File: config.mk
export PLATFORM = asap7
export DESIGN_NAME = mult_pipe_ctrl
export DESIGN_NICKNAME = d
export VERILOG_FILES = /design/src/rtl/mult_pipe_ctrl.sv
export SDC_FILE = /design/constraint.sdc
export NUM_CORES = 1
export LEC_CHECK = 0
export ABC_AREA = 0
export BUFFER_PORTS_ARGS = -buffer_cell BUFx2_ASAP7_75t_R
export CAP_MARGIN = 20
export CORE_ASPECT_RATIO = 0.75
export CORE_MARGIN = 1
export CORE_UTILIZATION = 50
export CORNER = TC
export DETAILED_ROUTE_END_ITERATION = 12
export PLACE_DENSITY_LB_ADDON = 0.08
export RECOVER_POWER = 50
export SETUP_SLACK_MARGIN = 2.0
export SLEW_MARGIN = 20
export SYNTH_ARGS = -nofsm -noshare
export SYNTH_HDL_FRONTEND = slang
export SYNTH_SLANG_ARGS = --single-unit
File: constraint.sdc
# times in ps, capacitances in fF
create_clock -name clk_i -period 486 [get_ports clk_i]
set_input_delay 145.8 -clock clk_i [delete_from_list [all_inputs] [get_ports clk_i]]
set_output_delay 145.8 -clock clk_i [all_outputs]
set_load 0.5 [all_outputs]
File: src/rtl/mult_pipe_ctrl.sv
// Issue/hazard controller for the integer multiplier pipeline: tracks every multiply
// in flight, stalls decode on RAW/WAW/writeback-port hazards and flags forwarding.
module mult_pipe_ctrl #(
  parameter int STAGES  = 5,
  parameter int ALU_LAT = 2
) (
  input  logic              clk_i,
  input  logic              rsn_i,
  input  logic              dec_valid_i,
  input  logic              dec_is_mult_i,
  input  logic [4:0]        dec_rd_i,
  input  logic              dec_rd_we_i,
  input  logic [4:0]        dec_rs1_i,
  input  logic [4:0]        dec_rs2_i,
  input  logic              dec_rs1_used_i,
  input  logic              dec_rs2_used_i,
  input  logic              flush_i,
  output logic              stall_o,
  output logic              fwd_rs1_o,
  output logic              fwd_rs2_o,
  output logic [STAGES-1:0] mult_stage_valid_o,
  output logic              mult_wb_valid_o,
  output logic [4:0]        mult_wb_addr_o,
  output logic              busy_o,
  output logic [15:0]       stall_cnt_o
);
  localparam int LAST_IDX   = STAGES - 1;
  localparam int STRUCT_IDX = STAGES - ALU_LAT - 1;

  logic [STAGES-1:0] vld_q;
  logic [STAGES-1:0] we_q;
  logic [4:0]        rd_q [STAGES];
  logic [15:0]       stall_cnt_q;
  logic [15:0]       stall_cnt_d;

  logic rs1_chk_s, rs2_chk_s, alu_wr_s;
  logic rs1_young_s, rs1_old_s, rs2_young_s, rs2_old_s;
  logic struct_s, waw_s, stall_s, issue_s, entry_we_s;

  // Hazard detection of the decode instruction against every tracked multiply
  always_comb begin
    rs1_chk_s   = dec_rs1_used_i & (dec_rs1_i != 5'd0);
    rs2_chk_s   = dec_rs2_used_i & (dec_rs2_i != 5'd0);
    alu_wr_s    = ~dec_is_mult_i & dec_rd_we_i;
    rs1_young_s = 1'b0;
    rs1_old_s   = 1'b0;
    rs2_young_s = 1'b0;
    rs2_old_s   = 1'b0;
    struct_s    = 1'b0;
    waw_s       = 1'b0;
    for (int k = 0; k < STAGES; k++) begin
      rs1_young_s = rs1_young_s | ((k < LAST_IDX) & vld_q[k] & we_q[k] & rs1_chk_s
                                   & (rd_q[k] == dec_rs1_i));
      rs1_old_s   = rs1_old_s   | ((k == LAST_IDX) & vld_q[k] & we_q[k] & rs1_chk_s
                                   & (rd_q[k] == dec_rs1_i));
      rs2_young_s = rs2_young_s | ((k < LAST_IDX) & vld_q[k] & we_q[k] & rs2_chk_s
                                   & (rd_q[k] == dec_rs2_i));
      rs2_old_s   = rs2_old_s   | ((k == LAST_IDX) & vld_q[k] & we_q[k] & rs2_chk_s
                                   & (rd_q[k] == dec_rs2_i));
      // A non-mult write landing in the same cycle as a multiply fights for the port
      struct_s    = struct_s | ((k == STRUCT_IDX) & vld_q[k] & we_q[k] & alu_wr_s);
      waw_s       = waw_s | ((k <= STRUCT_IDX) & vld_q[k] & we_q[k] & alu_wr_s
                             & (dec_rd_i != 5'd0) & (rd_q[k] == dec_rd_i));
    end
    stall_s    = dec_valid_i & (rs1_young_s | rs2_young_s | struct_s | waw_s);
    issue_s    = dec_valid_i & dec_is_mult_i & ~stall_s & ~flush_i;
    entry_we_s = dec_rd_we_i & (dec_rd_i != 5'd0);
  end

  // Saturating stall counter next state
  always_comb begin
    if (stall_s && (stall_cnt_q != 16'hFFFF)) begin
      stall_cnt_d = stall_cnt_q + 16'd1;
    end else begin
      stall_cnt_d = stall_cnt_q;
    end
  end

  // In-flight multiply tracking shift register
  always_ff @(posedge clk_i or negedge rsn_i) begin
    if (!rsn_i) begin
      vld_q <= '0;
      we_q  <= '0;
      for (int k = 0; k < STAGES; k++) begin
        rd_q[k] <= 5'd0;
      end
    end else if (flush_i) begin
      vld_q <= '0;
      we_q  <= '0;
    end else begin
      vld_q <= {vld_q[STAGES-2:0], issue_s};
      we_q  <= {we_q[STAGES-2:0], issue_s & entry_we_s};
      for (int k = STAGES - 1; k > 0; k--) begin
        rd_q[k] <= rd_q[k-1];
      end
      rd_q[0] <= dec_rd_i;
    end
  end

  // Stall counter register
  always_ff @(posedge clk_i or negedge rsn_i) begin
    if (!rsn_i) begin
      stall_cnt_q <= 16'd0;
    end else begin
      stall_cnt_q <= stall_cnt_d;
    end
  end

  assign stall_o            = stall_s;
  assign fwd_rs1_o          = dec_valid_i & rs1_old_s & ~rs1_young_s;
  assign fwd_rs2_o          = dec_valid_i & rs2_old_s & ~rs2_young_s;
  assign mult_stage_valid_o = vld_q;
  assign mult_wb_valid_o    = vld_q[LAST_IDX] & we_q[LAST_IDX];
  assign mult_wb_addr_o     = mult_wb_valid_o ? rd_q[LAST_IDX] : 5'd0;
  assign busy_o             = |vld_q;
  assign stall_cnt_o        = stall_cnt_q;
endmodule

# ---- After elaboration in Yosys (flattened, before gate mapping)
# Cells that the tools add are included.
dict set report totals {
  register_bits 51
  output_inout_bits 31
  word_cells 94
}
dict set report op_classes {
  addsub 1
  eq_ne 14
  mux 3
  n_bitwise 63
  reduce_logical 5
}
# cell n
set op_table {}
lappend op_table {{5-bit equality test} 13}
lappend op_table {{1-bit AND} 47}
lappend op_table {{16-bit by 1-bit adder with 16-bit output, second input constant} 1}
lappend op_table {{16-bit inequality test, second input constant} 1}
lappend op_table {{5-bit two-way mux} 3}
lappend op_table {{5-bit nonzero test} 3}
lappend op_table {{1-bit OR} 11}
lappend op_table {{1-bit NOT} 5}
lappend op_table {{5-bit OR reduction} 1}
lappend op_table {{1-bit logical AND} 1}

# ---- Longest topological paths before layout
# Gate-level depths: netlist (run 1).
dict set report depth {
  word_depth 16
  depth_mapped 9
  depth_no_buf 7
}

# ---- Worst setup path before layout (run 1)
# OpenSTA, ideal clock, no wires.
dict set report synth_timing {
  path_type {input port to output port}
  from {input port dec_rs1_i[1]}
  to {output port stall_o}
  arrival_time_ps 352.9
  slack_ps -12.7
  path_stages 7
  n_path_buf 2
  path_cell_list {BUFx2 -> XNOR2x2 -> OR4x1 -> OA22x2 -> AOI21x1 -> OA31x2 -> BUFx12f}
}
dict set report synth_via {
  elab_chain_cells 11
  elab_cells_between_ends 21
}
# item line_no
set synth_rtl {}
lappend synth_rtl {{start, declared} 13} ;# input logic [4:0] dec_rs1_i,
lappend synth_rtl {{5-bit nonzero test} 42} ;# rs1_chk_s = dec_rs1_used_i & (dec_rs1_i != 5'd0);
lappend synth_rtl {{1-bit AND} 42}
lappend synth_rtl {{1-bit AND} 52} ;# rs1_young_s = rs1_young_s | ((k < LAST_IDX) & vld_q[k] & we_q[k] & rs1_chk_s
lappend synth_rtl {{1-bit AND} 53} ;# & (rd_q[k] == dec_rs1_i));
lappend synth_rtl {{1-bit OR (2 in series)} 52}
lappend synth_rtl {{1-bit OR (*)} 52}
lappend synth_rtl {{1-bit OR (*) (3 in series)} 65} ;# stall_s = dec_valid_i & (rs1_young_s | rs2_young_s | struct_s | waw_s);
lappend synth_rtl {{1-bit AND (*)} 65}
lappend synth_rtl {{end, declared} 18} ;# output logic stall_o,
# Mark *: on every way between the ends. The rest lies on a longest branch, timed or not.

# ---- Final worst setup path (run 1)
dict set report layout_timing {
  from {input port dec_rs2_i[1]}
  to {output port stall_o}
}
dict set report layout_via {
  elab_chain_cells 11
  elab_cells_between_ends 21
}
# item line_no
set layout_rtl {}
lappend layout_rtl {{start, declared} 14} ;# input logic [4:0] dec_rs2_i,
lappend layout_rtl {{5-bit nonzero test} 43} ;# rs2_chk_s = dec_rs2_used_i & (dec_rs2_i != 5'd0);
lappend layout_rtl {{1-bit AND} 43}
lappend layout_rtl {{1-bit AND} 56} ;# rs2_young_s = rs2_young_s | ((k < LAST_IDX) & vld_q[k] & we_q[k] & rs2_chk_s
lappend layout_rtl {{1-bit AND} 57} ;# & (rd_q[k] == dec_rs2_i));
lappend layout_rtl {{1-bit OR (2 in series)} 56}
lappend layout_rtl {{1-bit OR (*)} 56}
lappend layout_rtl {{1-bit OR (*) (3 in series)} 65}
lappend layout_rtl {{1-bit AND (*)} 65}
# Marked as above.

==> impl_metrics.yaml, run 1 <==
run_status:
  outcome: "finished with violations"
  violations: "setup timing"
detailed_routing:
  avgViaCountPerCell: 6.441
  routed_wl_um: 994
  wl_m3_um: 442
  wire_per_inst_um: 1.915
  drtAntennaViolNets: 0
  firstDrtPassIters: 3
  drtIter0Drc: 51
  vias: 3343
  wirelength_m2_um: 429
  routed-wl-m4_um: 88
  drc_errors: 0
timing:
  tns_ps: -2.164
  slew_headroom: 0.2930
  rsz0062_at_grt: "yes"
  period_share: 1.004
  max_freq_mhz: 2048
  hold_violations: 0
  slew_violations: 0
  setup_slack_ps: -2.164
  clock_skew_ps: 4.414
  hold_slack_ps: 53.23
  finalSetupViolations: 1
  worst_slew_pin_slew_ps: 226.2
  min_period_ps: 488.2
worst_setup_path:
  cp.depth: 7
  crit_family: "compound AO/OA/AOI/OAI gates"
  cp-start-kind: "input port"
  cp.arrival_ps: 342
  reg2reg_depth: 8
  worstSetupPathType: "in -> out"
  path_cells: "BUFx12f, XOR2x2, AND4x1, AO32x2, OA31x2, OA31x2, BUFx3"
  worst_path_most_repeated_cell: "OA31x2"
  end_kind: "output port"
  critPathMaxFanout: 5
  worst-path-buf-inv: 2
  crit_required_ps: 340
  max_stage_delay_ps: 34
  slowest_stage: "OA31x2"
cts:
  cts_buffers: 5
  clock_latency_ps: 60
  cts.clk_slew.worst_paths_ps: 31
  cts_tree: "done"
  h-tree-depth: 2
  root_buffer: "BUFx4"
  clock_path_buffers: 2
  hold_buffers: 0
  cts_num_sinks: 51
final_layout:
  syn2layout_area_growth_pct: 21.42
  drive_gt1_frac: 0.4179
  layout_common_cells: "DFFASRHQNx1 (51), TIEHIx1 (51), BUFx2 (42)"
  final_nets: 479
  n_antenna_cell: 0
  nFillCells: 560
  multiInputGateArea_sq_um: 26.00
  finish.utilization: 0.6282
  regArea_sq_um: 19.33
yosys:
  synth_area_leaders: "DFFASRHQNx1 (39%), XOR2x2 (12%), XNOR2x2 (5.2%), NAND2x1 (4.3%), NOR2x1 (4.1%)"
  yosys_register_bits: 51
  syn-cell-area_sq_um: 49.34
  synth_flop_cell: "DFFASRHQNx1"
  synth_top_area_share: 0.3918
  syn_area_per_cell_sq_um: 0.1482
  ys_types: 32
  seq_area_frac_synth: 0.3918
  ys_warn_count: 1
  synth_area_leader_cell: "DFFASRHQNx1"
  async_flop_share: 1.000
  syn_inst: 333
floorplan:
  die_w_um: 13.47
  core_area_sq_um: 95.37
  row_count: 31
  die-area_sq_um: 142.8
  ios: 54
  initial_utilization: 0.5174
  die_h_um: 10.60
hold_path:
  hold_depth: 1
  hp-class: "reg -> reg"
power_and_ir_drop:
  switchingPower_mw: 0.08831
  irDropWorstVdd_v: 0.001510
  power_frac_comb: 0.298
  sw_frac_of_total: 0.3221
  p_int_mw: 0.1858
  p_leak_nw: 46.19
  power_frac_clock: 0.260
  power_density_nw_per_um2: 4577
  power_frac_seq: 0.442
placement:
  hpwlAfterDp_um: 776.4
  globalplace.congestion: 0.5707
  numPortBuffers: 53
global_route:
  grt_max_degree: 52
  grt_usage: 0.08701
  grt_pass1_wl_mm: 1.546
  grt_pass1_vias: 3068
  overflow: 0
job:
  drv_cap: 0
worst paths after layout:
kind	startpoint	to	slack (ps)
worst max-delay path	dec_rs2_i[1]	stall_o	-2
worst min-delay path	we_q[3]$_DFF_PN0_	we_q[4]$_DFF_PN0_	53
worst max register to register	rd_q[21]$_DFFE_PN0N_	stall_cnt_o[1]$_DFFE_PN0P_	106
worst min register to register	we_q[3]$_DFF_PN0_	we_q[4]$_DFF_PN0_	53
max in group asynchronous	rsn_i	mult_stage_valid_o[3]$_DFF_PN0_	314
min in group asynchronous	rsn_i	stall_cnt_o[1]$_DFFE_PN0P_	122
synthesized netlist by cell type, types with 10 or more instances:
cell type    count
INVx1           40
OR4x1           11
BUFx2           10
OA21x2          19
DFFASRHQNx1     51
XOR2x2          36
XNOR2x2         16
AND4x1          17
AND3x1          11
NOR2x1          23
NAND2x1         24
AND2x2          15
metal layers:
layer,part of all wire,vias to the layer above,track usage
M4,0.089,40,0.02498
M5,0.034,0,0.02476
M1,-,1265,-
M7,0,-,0
M6,0,0,0
M2,0.43,1842,0.2242
M3,0.44,196,0.1552
area by class of cell:
type | count | area share
clock buffers | 6 | 0.01193
clock inverters | 2 | 0.002920
inverters | 40 | 0.02920
multi-input cells | 220 | 0.4339
flip-flops and latches | 51 | 0.3227
well taps | 62 | 0.03018
tie cells | 51 | 0.03724
repair buffers | 87 | 0.1319
through the flow:
step | power (mW) | worst slack, ps | instance area, sq um | cells
after CTS | 0.2722 | 0.02273 | 59.19 | 512
after detailed placement | 0.1978 | -19.31 | 56.82 | 498
after global routing | 0.2834 | -5.867 | 59.91 | 519
final | 0.2742 | -2.164 | 59.91 | 519
after floorplan | 0.1854 | -8.905 | 52.08 | 383
after global placement | 0.1970 | -17.17 | 56.82 | 498
sequential cells by signal (all words and copies together), names as in the netlist:
name	cells
rd_q	25
mult_stage_valid_o	5
stall_cnt_o	16
we_q	5
power groups by stage:
| stage | registers [mW] | logic [mW] | clock network (mW) |
|---|---|---|---|
| finish | 0.121 | 0.0817 | 0.0713 |
| global route | 0.122 | 0.0853 | 0.0763 |
| CTS | 0.122 | 0.0783 | 0.0724 |
| detailed placement | 0.126 | 0.0717 | 0 |
| global placement | 0.126 | 0.0708 | 0 |
| floorplan | 0.121 | 0.0640 | 0 |
logic make-up after synthesis:
family	after synthesis	share of synthesized area
buffers and inverters	61	0.08038
xor gates and xnor gates	63	0.2080
and+or+nand+nor	111	0.2101
other	1	0.0008865
AOI/OAI and AO/OA	46	0.1087
DFF	51	0.3918
timing repair:
item | CTS | global route
pin swaps | 14 | 3
setup endpoints to repair | 3 | 3
gates resized for setup | 27 | 1
setup buffers | 6 | 7
cloned | 0 | 0
Note: power is estimated with default switching activity, not from simulation.
==> run 2, diff against run 1 <==
--- a/config.mk
+++ b/config.mk
@@ -5,16 +5,16 @@
 export SDC_FILE = /design/constraint.sdc
 export NUM_CORES = 1
 export LEC_CHECK = 0
-export ABC_AREA = 0
+export ABC_AREA = 1
 export BUFFER_PORTS_ARGS = -buffer_cell BUFx2_ASAP7_75t_R
 export CAP_MARGIN = 20
 export CORE_ASPECT_RATIO = 0.75
-export CORE_MARGIN = 1
 export CORE_UTILIZATION = 50
 export CORNER = TC
 export DETAILED_ROUTE_END_ITERATION = 12
 export PLACE_DENSITY_LB_ADDON = 0.08
 export RECOVER_POWER = 50
+export REMOVE_ABC_BUFFERS = 1
 export SETUP_SLACK_MARGIN = 2.0
 export SLEW_MARGIN = 20
 export SYNTH_ARGS = -nofsm -noshare
==> run 2 against run 1 <==
Against the previous run:
- the flow now finishes without violations
- sequential power decreased by 11%
- clock power increased by 9.1%
- clock-buffer cell count increased by 1
- register-to-register slack improved by 19 ps
- total power increased by 3.6%
- non-clock buffer count decreased by 1
- wire length increased by 27%
- combinational power increased by 20%
- synthesized area increased by 29%
- critical path type unchanged
- largest power group unchanged
==> impl_metrics.yaml, run 2 <==
worst_setup_path:
  worstSetupPathType: "in -> out"
  end_kind: "output port"
  critPathMaxFanout: 7
  crit_required_ps: 340
  reg2reg_depth: 12
  cp.arrival_ps: 331
  cp-start-kind: "input port"
final_layout:
  drive_gt1_frac: 0.3300
  final_common_cell: "NOR2x1"
  nFillCells: 676
  multiInputGateArea_sq_um: 38.17
  regArea_sq_um: 19.33
  syn2layout_area_growth_pct: 15.34
  final_nets: 616
  n_antenna_cell: 0
  finish.utilization: 0.5987
  largest_register: "rd_q"
  layout_common_cells: "NOR2x1 (79), INVx1 (54), NAND2x1 (52)"
  stdcell_area_sq_um: 73.32
  largest_reg_flops: 25
timing:
  hold_violations: 0
  hold_slack_ps: 54.43
  tns_ps: 0
  clock_skew_ps: 4.513
  max_freq_mhz: 2096
  finalSetupViolations: 0
  slew_violations: 0
  rsz0062_at_grt: "yes"
  slew_headroom: 0.4278
  period_share: 0.9815
  worst_slew_pin_slew_ps: 183.1
  min_period_ps: 477.0
yosys:
  synth_common_cells: "NOR2x1 (80), NAND2x1 (55), INVx1 (54)"
  synth_top_area_share: 0.3041
  ys_types: 37
  syn-cell-area_sq_um: 63.57
  syn_area_per_cell_sq_um: 0.1324
  synth_area_leader_cell: "DFFASRHQNx1"
  syn_inst: 480
  synthMostInstantiatedCell: "NOR2x1"
  ys_warn_count: 1
  yosys_register_bits: 51
  synth_flop_cell: "DFFASRHQNx1"
  seq_area_frac_synth: 0.3041
  synth_area_leaders: "DFFASRHQNx1 (30%), NOR2x1 (11%), XOR2x2 (9.3%), NAND2x1 (7.6%), NAND3x1 (6.1%)"
  async_flop_share: 1.000
floorplan:
  die_h_um: 11.76
  core_area_sq_um: 122.5
  row_count: 35
  die-area_sq_um: 176.7
  die_w_um: 15.02
  initial_utilization: 0.5190
  ios: 54
cts:
  hold_buffers: 0
  cts_num_sinks: 51
  clock_latency_ps: 60
  cts.clk_slew.worst_paths_ps: 31
  cts_buffers: 5
  cts_tree: "done"
  root_buffer: "BUFx4"
  h-tree-depth: 2
  clock_path_buffers: 2
run_status:
  outcome: "finished clean"
power_and_ir_drop:
  p_leak_nw: 53.63
  finalPower_mw: 0.2839
  power_density_nw_per_um2: 3873
  irDropWorstVdd_v: 0.001390
detailed_routing:
  avgViaCountPerCell: 6.456
  drtIter0Drc: 92
  routed_wl_mm: 1.259
  vias: 4287
  firstDrtPassIters: 4
  wire_per_inst_um: 1.896
  drtAntennaViolNets: 0
  drc_errors: 0
global_route:
  overflow: 0
  grt_usage: 0.08917
  grt_pass1_wl_mm: 2.000
  grt_max_degree: 52
  grt_pass1_vias: 3973
hold_path:
  hold_depth: 1
  hp-class: "reg -> reg"
placement:
  hpwlAfterDp_um: 981.8
  numPortBuffers: 53
  globalplace.congestion: 0.5946
  dpl-instance-area_sq_um: 70.41
job:
  drv_cap: 0
## run 2: changes by cell type after synthesis, sizes merged, moves of 8 or more
cell	previous run	this run
AND4	17	3
AO21	6	24
BUF	21	30
INV	40	63
NAND2	24	66
NAND3	0	25
NOR2	23	82
OA21	19	4
OAI21	0	23
OR4	11	0
XNOR2	20	12
## run 2: what timing repair did
item                                   4_1_cts  5_1_grt
endpoints found under the hold margin        0        0
setup buffers                                0        8
pin swaps                                    5       16
setup endpoints to repair                    3        2
gates resized for setup                     11       15
## run 2: path summary, 6_finish.rpt
check | startpoint | to | slack (ps)
setup / recovery | dec_rs1_i[3] | stall_o | 9
hold / removal | we_q[1]$_DFF_PN0_ | we_q[2]$_DFF_PN0_ | 54
setup reg to reg | rd_q[9]$_DFFE_PN0N_ | stall_cnt_o[12]$_DFFE_PN0P_ | 125
hold reg to reg | we_q[1]$_DFF_PN0_ | we_q[2]$_DFF_PN0_ | 54
max in group asynchronous | rsn_i | rd_q[8]$_DFFE_PN0N_ | 252
min in group asynchronous | rsn_i | stall_cnt_o[9]$_DFFE_PN0P_ | 73
## run 2: cell type report
class,instances,area share
tap,70,0.02784
sequential,51,0.2637
tie,51,0.03042
clock buffer,7,0.01213
clock inverter,1,0.004375
inverter,63,0.04017
timing repair buffer,86,0.1008
multi-input combinational,335,0.5206
## run 2: per-stage QoR
step,instances,setup slack (ps)
finish,664,8.985
global placement,646,-9.009
floorplan,500,-9.748
detailed placement,646,-8.679
CTS,654,1.815
global route,664,1.994
## run 2: routing by layer
metal | routed length (um) | vias up | global-route usage
M5 | 29 | 0 | 0.01641
M6 | 0 | 0 | 0
M2 | 562 | 2385 | 0.2353
M3 | 539 | 212 | 0.1563
M4 | 128 | 34 | 0.03001
M1 | - | 1656 | -
M7 | 0 | - | 0
## run 2: cells by family after synthesis
| family | Yosys count | synth area share |
|---|---|---|
| AOI/OAI and AO/OA | 65 | 0.1124 |
| xor gates and xnor gates | 49 | 0.1239 |
| buffers and inverters | 93 | 0.09839 |
| DFF | 51 | 0.3041 |
| other | 1 | 0.0006881 |
| and+or+nand+nor | 221 | 0.3606 |
## run 2: power by group
group / internal (mW) / switching, mW / total [mW]
Sequential: 0.0929 / 0.0150 / 0.108
Combinational: 0.0501 / 0.0481 / 0.0982
Clock: 0.0358 / 0.0420 / 0.0778
Total: 0.179 / 0.105 / 0.284
## run 2: worst max-delay path, cell delays in order
cell	delay, ps
BUFx4f	19
XNOR2x2	40
NOR2x2	12
NAND2x1	11
NOR2x1	12
NOR2x1	15
AOI21x1	15
NOR2x1	18
AOI21x1	21
BUFx3	21
==> run 3, diff against run 2 <==
--- a/config.mk
+++ b/config.mk
@@ -5,7 +5,6 @@
 export SDC_FILE = /design/constraint.sdc
 export NUM_CORES = 1
 export LEC_CHECK = 0
-export ABC_AREA = 1
 export BUFFER_PORTS_ARGS = -buffer_cell BUFx2_ASAP7_75t_R
 export CAP_MARGIN = 20
 export CORE_ASPECT_RATIO = 0.75
@@ -16,7 +15,7 @@
 export RECOVER_POWER = 50
 export REMOVE_ABC_BUFFERS = 1
 export SETUP_SLACK_MARGIN = 2.0
-export SLEW_MARGIN = 20
+export SLEW_MARGIN = 10
 export SYNTH_ARGS = -nofsm -noshare
 export SYNTH_HDL_FRONTEND = slang
 export SYNTH_SLANG_ARGS = --single-unit
==> run 3 against run 2 <==
Against the previous run:
- the flow now finishes with violations (setup timing)
- non-clock buffer count fell by 1
- total power fell by 7.5%
- setup slack got worse by 10 ps
- clock skew fell by 0.82 ps
- combinational power fell by 16%
- sequential power rose by 12%
- critical path depth fell by 3
- sequential cell count did not move
- cell count fell by 22%
- sequential share of layout area rose by 5.9 points
- critical path type unchanged
- largest cell class unchanged
==> impl_metrics.yaml, run 3 (synthesis results as in run 1) <==
timing:
  setup_slack_ps: -1.152
  slew_headroom: 0.2890
  finalSetupViolations: 1
  hold_violations: 0
  max_freq_mhz: 2053
  worst_slew_pin_slew_ps: 227.5
  rsz0062_at_grt: "yes"
  period_share: 1.002
  min_period_ps: 487.2
  tns_ps: -1.152
  slew_violations: 0
  clock_skew_ps: 3.696
detailed_routing:
  drtIter0Drc: 110
  firstDrtPassIters: 4
  drc_errors: 0
  vias: 3355
  routed_wl_um: 962
  wire_per_inst_um: 1.864
  drtAntennaViolNets: 0
  avgViaCountPerCell: 6.502
worst_setup_path:
  r2r_start: "rd_q[24]$_DFFE_PN0N_"
  path_cells: "BUFx12f, XOR2x2, AND4x1, AO32x2, OA31x2, OA31x2, BUFx3"
  worst_path_most_repeated_cell: "OA31x2"
  max_stage_delay_ps: 34
  slowest_stage: "OA31x2"
  cp.arrival_ps: 341
  crit_required_ps: 340
  cp-start-kind: "input port"
  end_kind: "output port"
  reg2reg_slack_ps: 108
  r2r_end: "stall_cnt_o[10]$_DFFE_PN0P_"
  critPathMaxFanout: 5
  reg2reg_depth: 8
  worstSetupPathType: "in -> out"
final_layout:
  final_nets: 477
  largest_reg_flops: 25
  largest_register: "rd_q"
  finish.utilization: 0.6274
  regArea_sq_um: 19.33
  syn2layout_area_growth_pct: 21.28
  nFillCells: 552
  drive_gt1_frac: 0.4141
  layout_common_cells: "DFFASRHQNx1 (51), TIEHIx1 (51), BUFx2 (42)"
  multiInputGateArea_sq_um: 26.00
  stdcell_count: 516
  n_antenna_cell: 0
run_status:
  outcome: "finished with violations"
  violations: "setup timing"
floorplan:
  die-area_sq_um: 142.8
  die_w_um: 13.47
  die_h_um: 10.60
  ios: 54
  initial_utilization: 0.5174
  core_area_sq_um: 95.37
  row_count: 31
power_and_ir_drop:
  power_density_nw_per_um2: 4389
  irDropWorstVdd_v: 0.001784
  p_leak_nw: 46.22
  finalPower_mw: 0.2626
placement:
  dp_cells: 499
  numPortBuffers: 53
  post-place-ws_ps: -15.36
  globalplace.congestion: 0.5780
  hpwlAfterDp_um: 748.8
hold_path:
  hp-class: "reg -> reg"
  min_to: "we_q[4]$_DFF_PN0_"
  hp-start: "we_q[3]$_DFF_PN0_"
  hold_depth: 1
global_route:
  grt_pass1_wl_mm: 1.536
  overflow: 0
  grt_pass1_vias: 3114
  grt_usage: 0.08534
  grt_max_degree: 52
cts:
  cts_buffers: 5
  cts_num_sinks: 51
  clock_latency_ps: 58
  hold_buffers: 0
  cts.clk_slew.worst_paths_ps: 28
  h-tree-depth: 2
  clock_path_buffers: 2
  root_buffer: "BUFx4"
  cts_tree: "done"
job:
  drv_cap: 0
run 3: report_power, final:
part,switching [mW],internal [mW]
logic,0.0323,0.0504
clock network,0.0376,0.0217
registers,0.0140,0.107
total,0.0838,0.179
run 3: timing repair:
action / CTS / global route
setup endpoints to repair: 3 / 3
pin swaps: 13 / 9
setup buffers: 4 / 6
gates resized for setup: 26 / 6
run 3: per-stage QoR:
| stage | cell area [sq um] | hold WS (ps) |
|---|---|---|
| floorplan | 49.31 | 54.33 |
| global placement | 57.08 | 54.96 |
| detailed placement | 57.08 | 55.88 |
| CTS | 59.09 | 50.91 |
| global route | 59.84 | 53.25 |
| finish | 59.84 | 51.12 |
run 3: worst max-delay path by stage:
stage	cells after the start	slack [ps]	end	from
after CTS	7	-1	stall_o	dec_rs2_i[1]
after global routing	7	-5	stall_o	dec_rs2_i[3]
after floorplan	5	21	stall_o	dec_rd_i[1]
final	7	-1	stall_o	dec_rs2_i[3]
after global placement	7	-14	stall_o	dec_rs2_i[0]
after detailed placement	7	-15	stall_o	dec_rs2_i[0]
run 3: metal layers:
layer / track usage / vias to the layer above / routed length, um
M3: 0.1645 / 202 / 456
M5: 0.01521 / 0 / 24
M6: 0 / 0 / 0
M1: - / 1260 / -
M7: 0 / - / 0
M4: 0.02105 / 33 / 82
M2: 0.2165 / 1860 / 400
run 3: worst max-delay path, delay by kind of cell:
| kind | cells | cell delay, ps |
|---|---|---|
| compound gates | 3 | 99 |
| buf+inv | 2 | 33 |
| xor+xnor | 1 | 32 |
| simple gates | 1 | 30 |
run 3: cell type report:
class                           count  share of cell area
Sequential cell                    51              0.3231
Multi-Input combinational cell    220              0.4345
Inverter                           40             0.02924
Timing Repair Buffer               85              0.1347
Clock inverter                      1            0.001218
Tie cell                           51             0.03728
Tap cell                           62             0.03021
Clock buffer                        6            0.009747
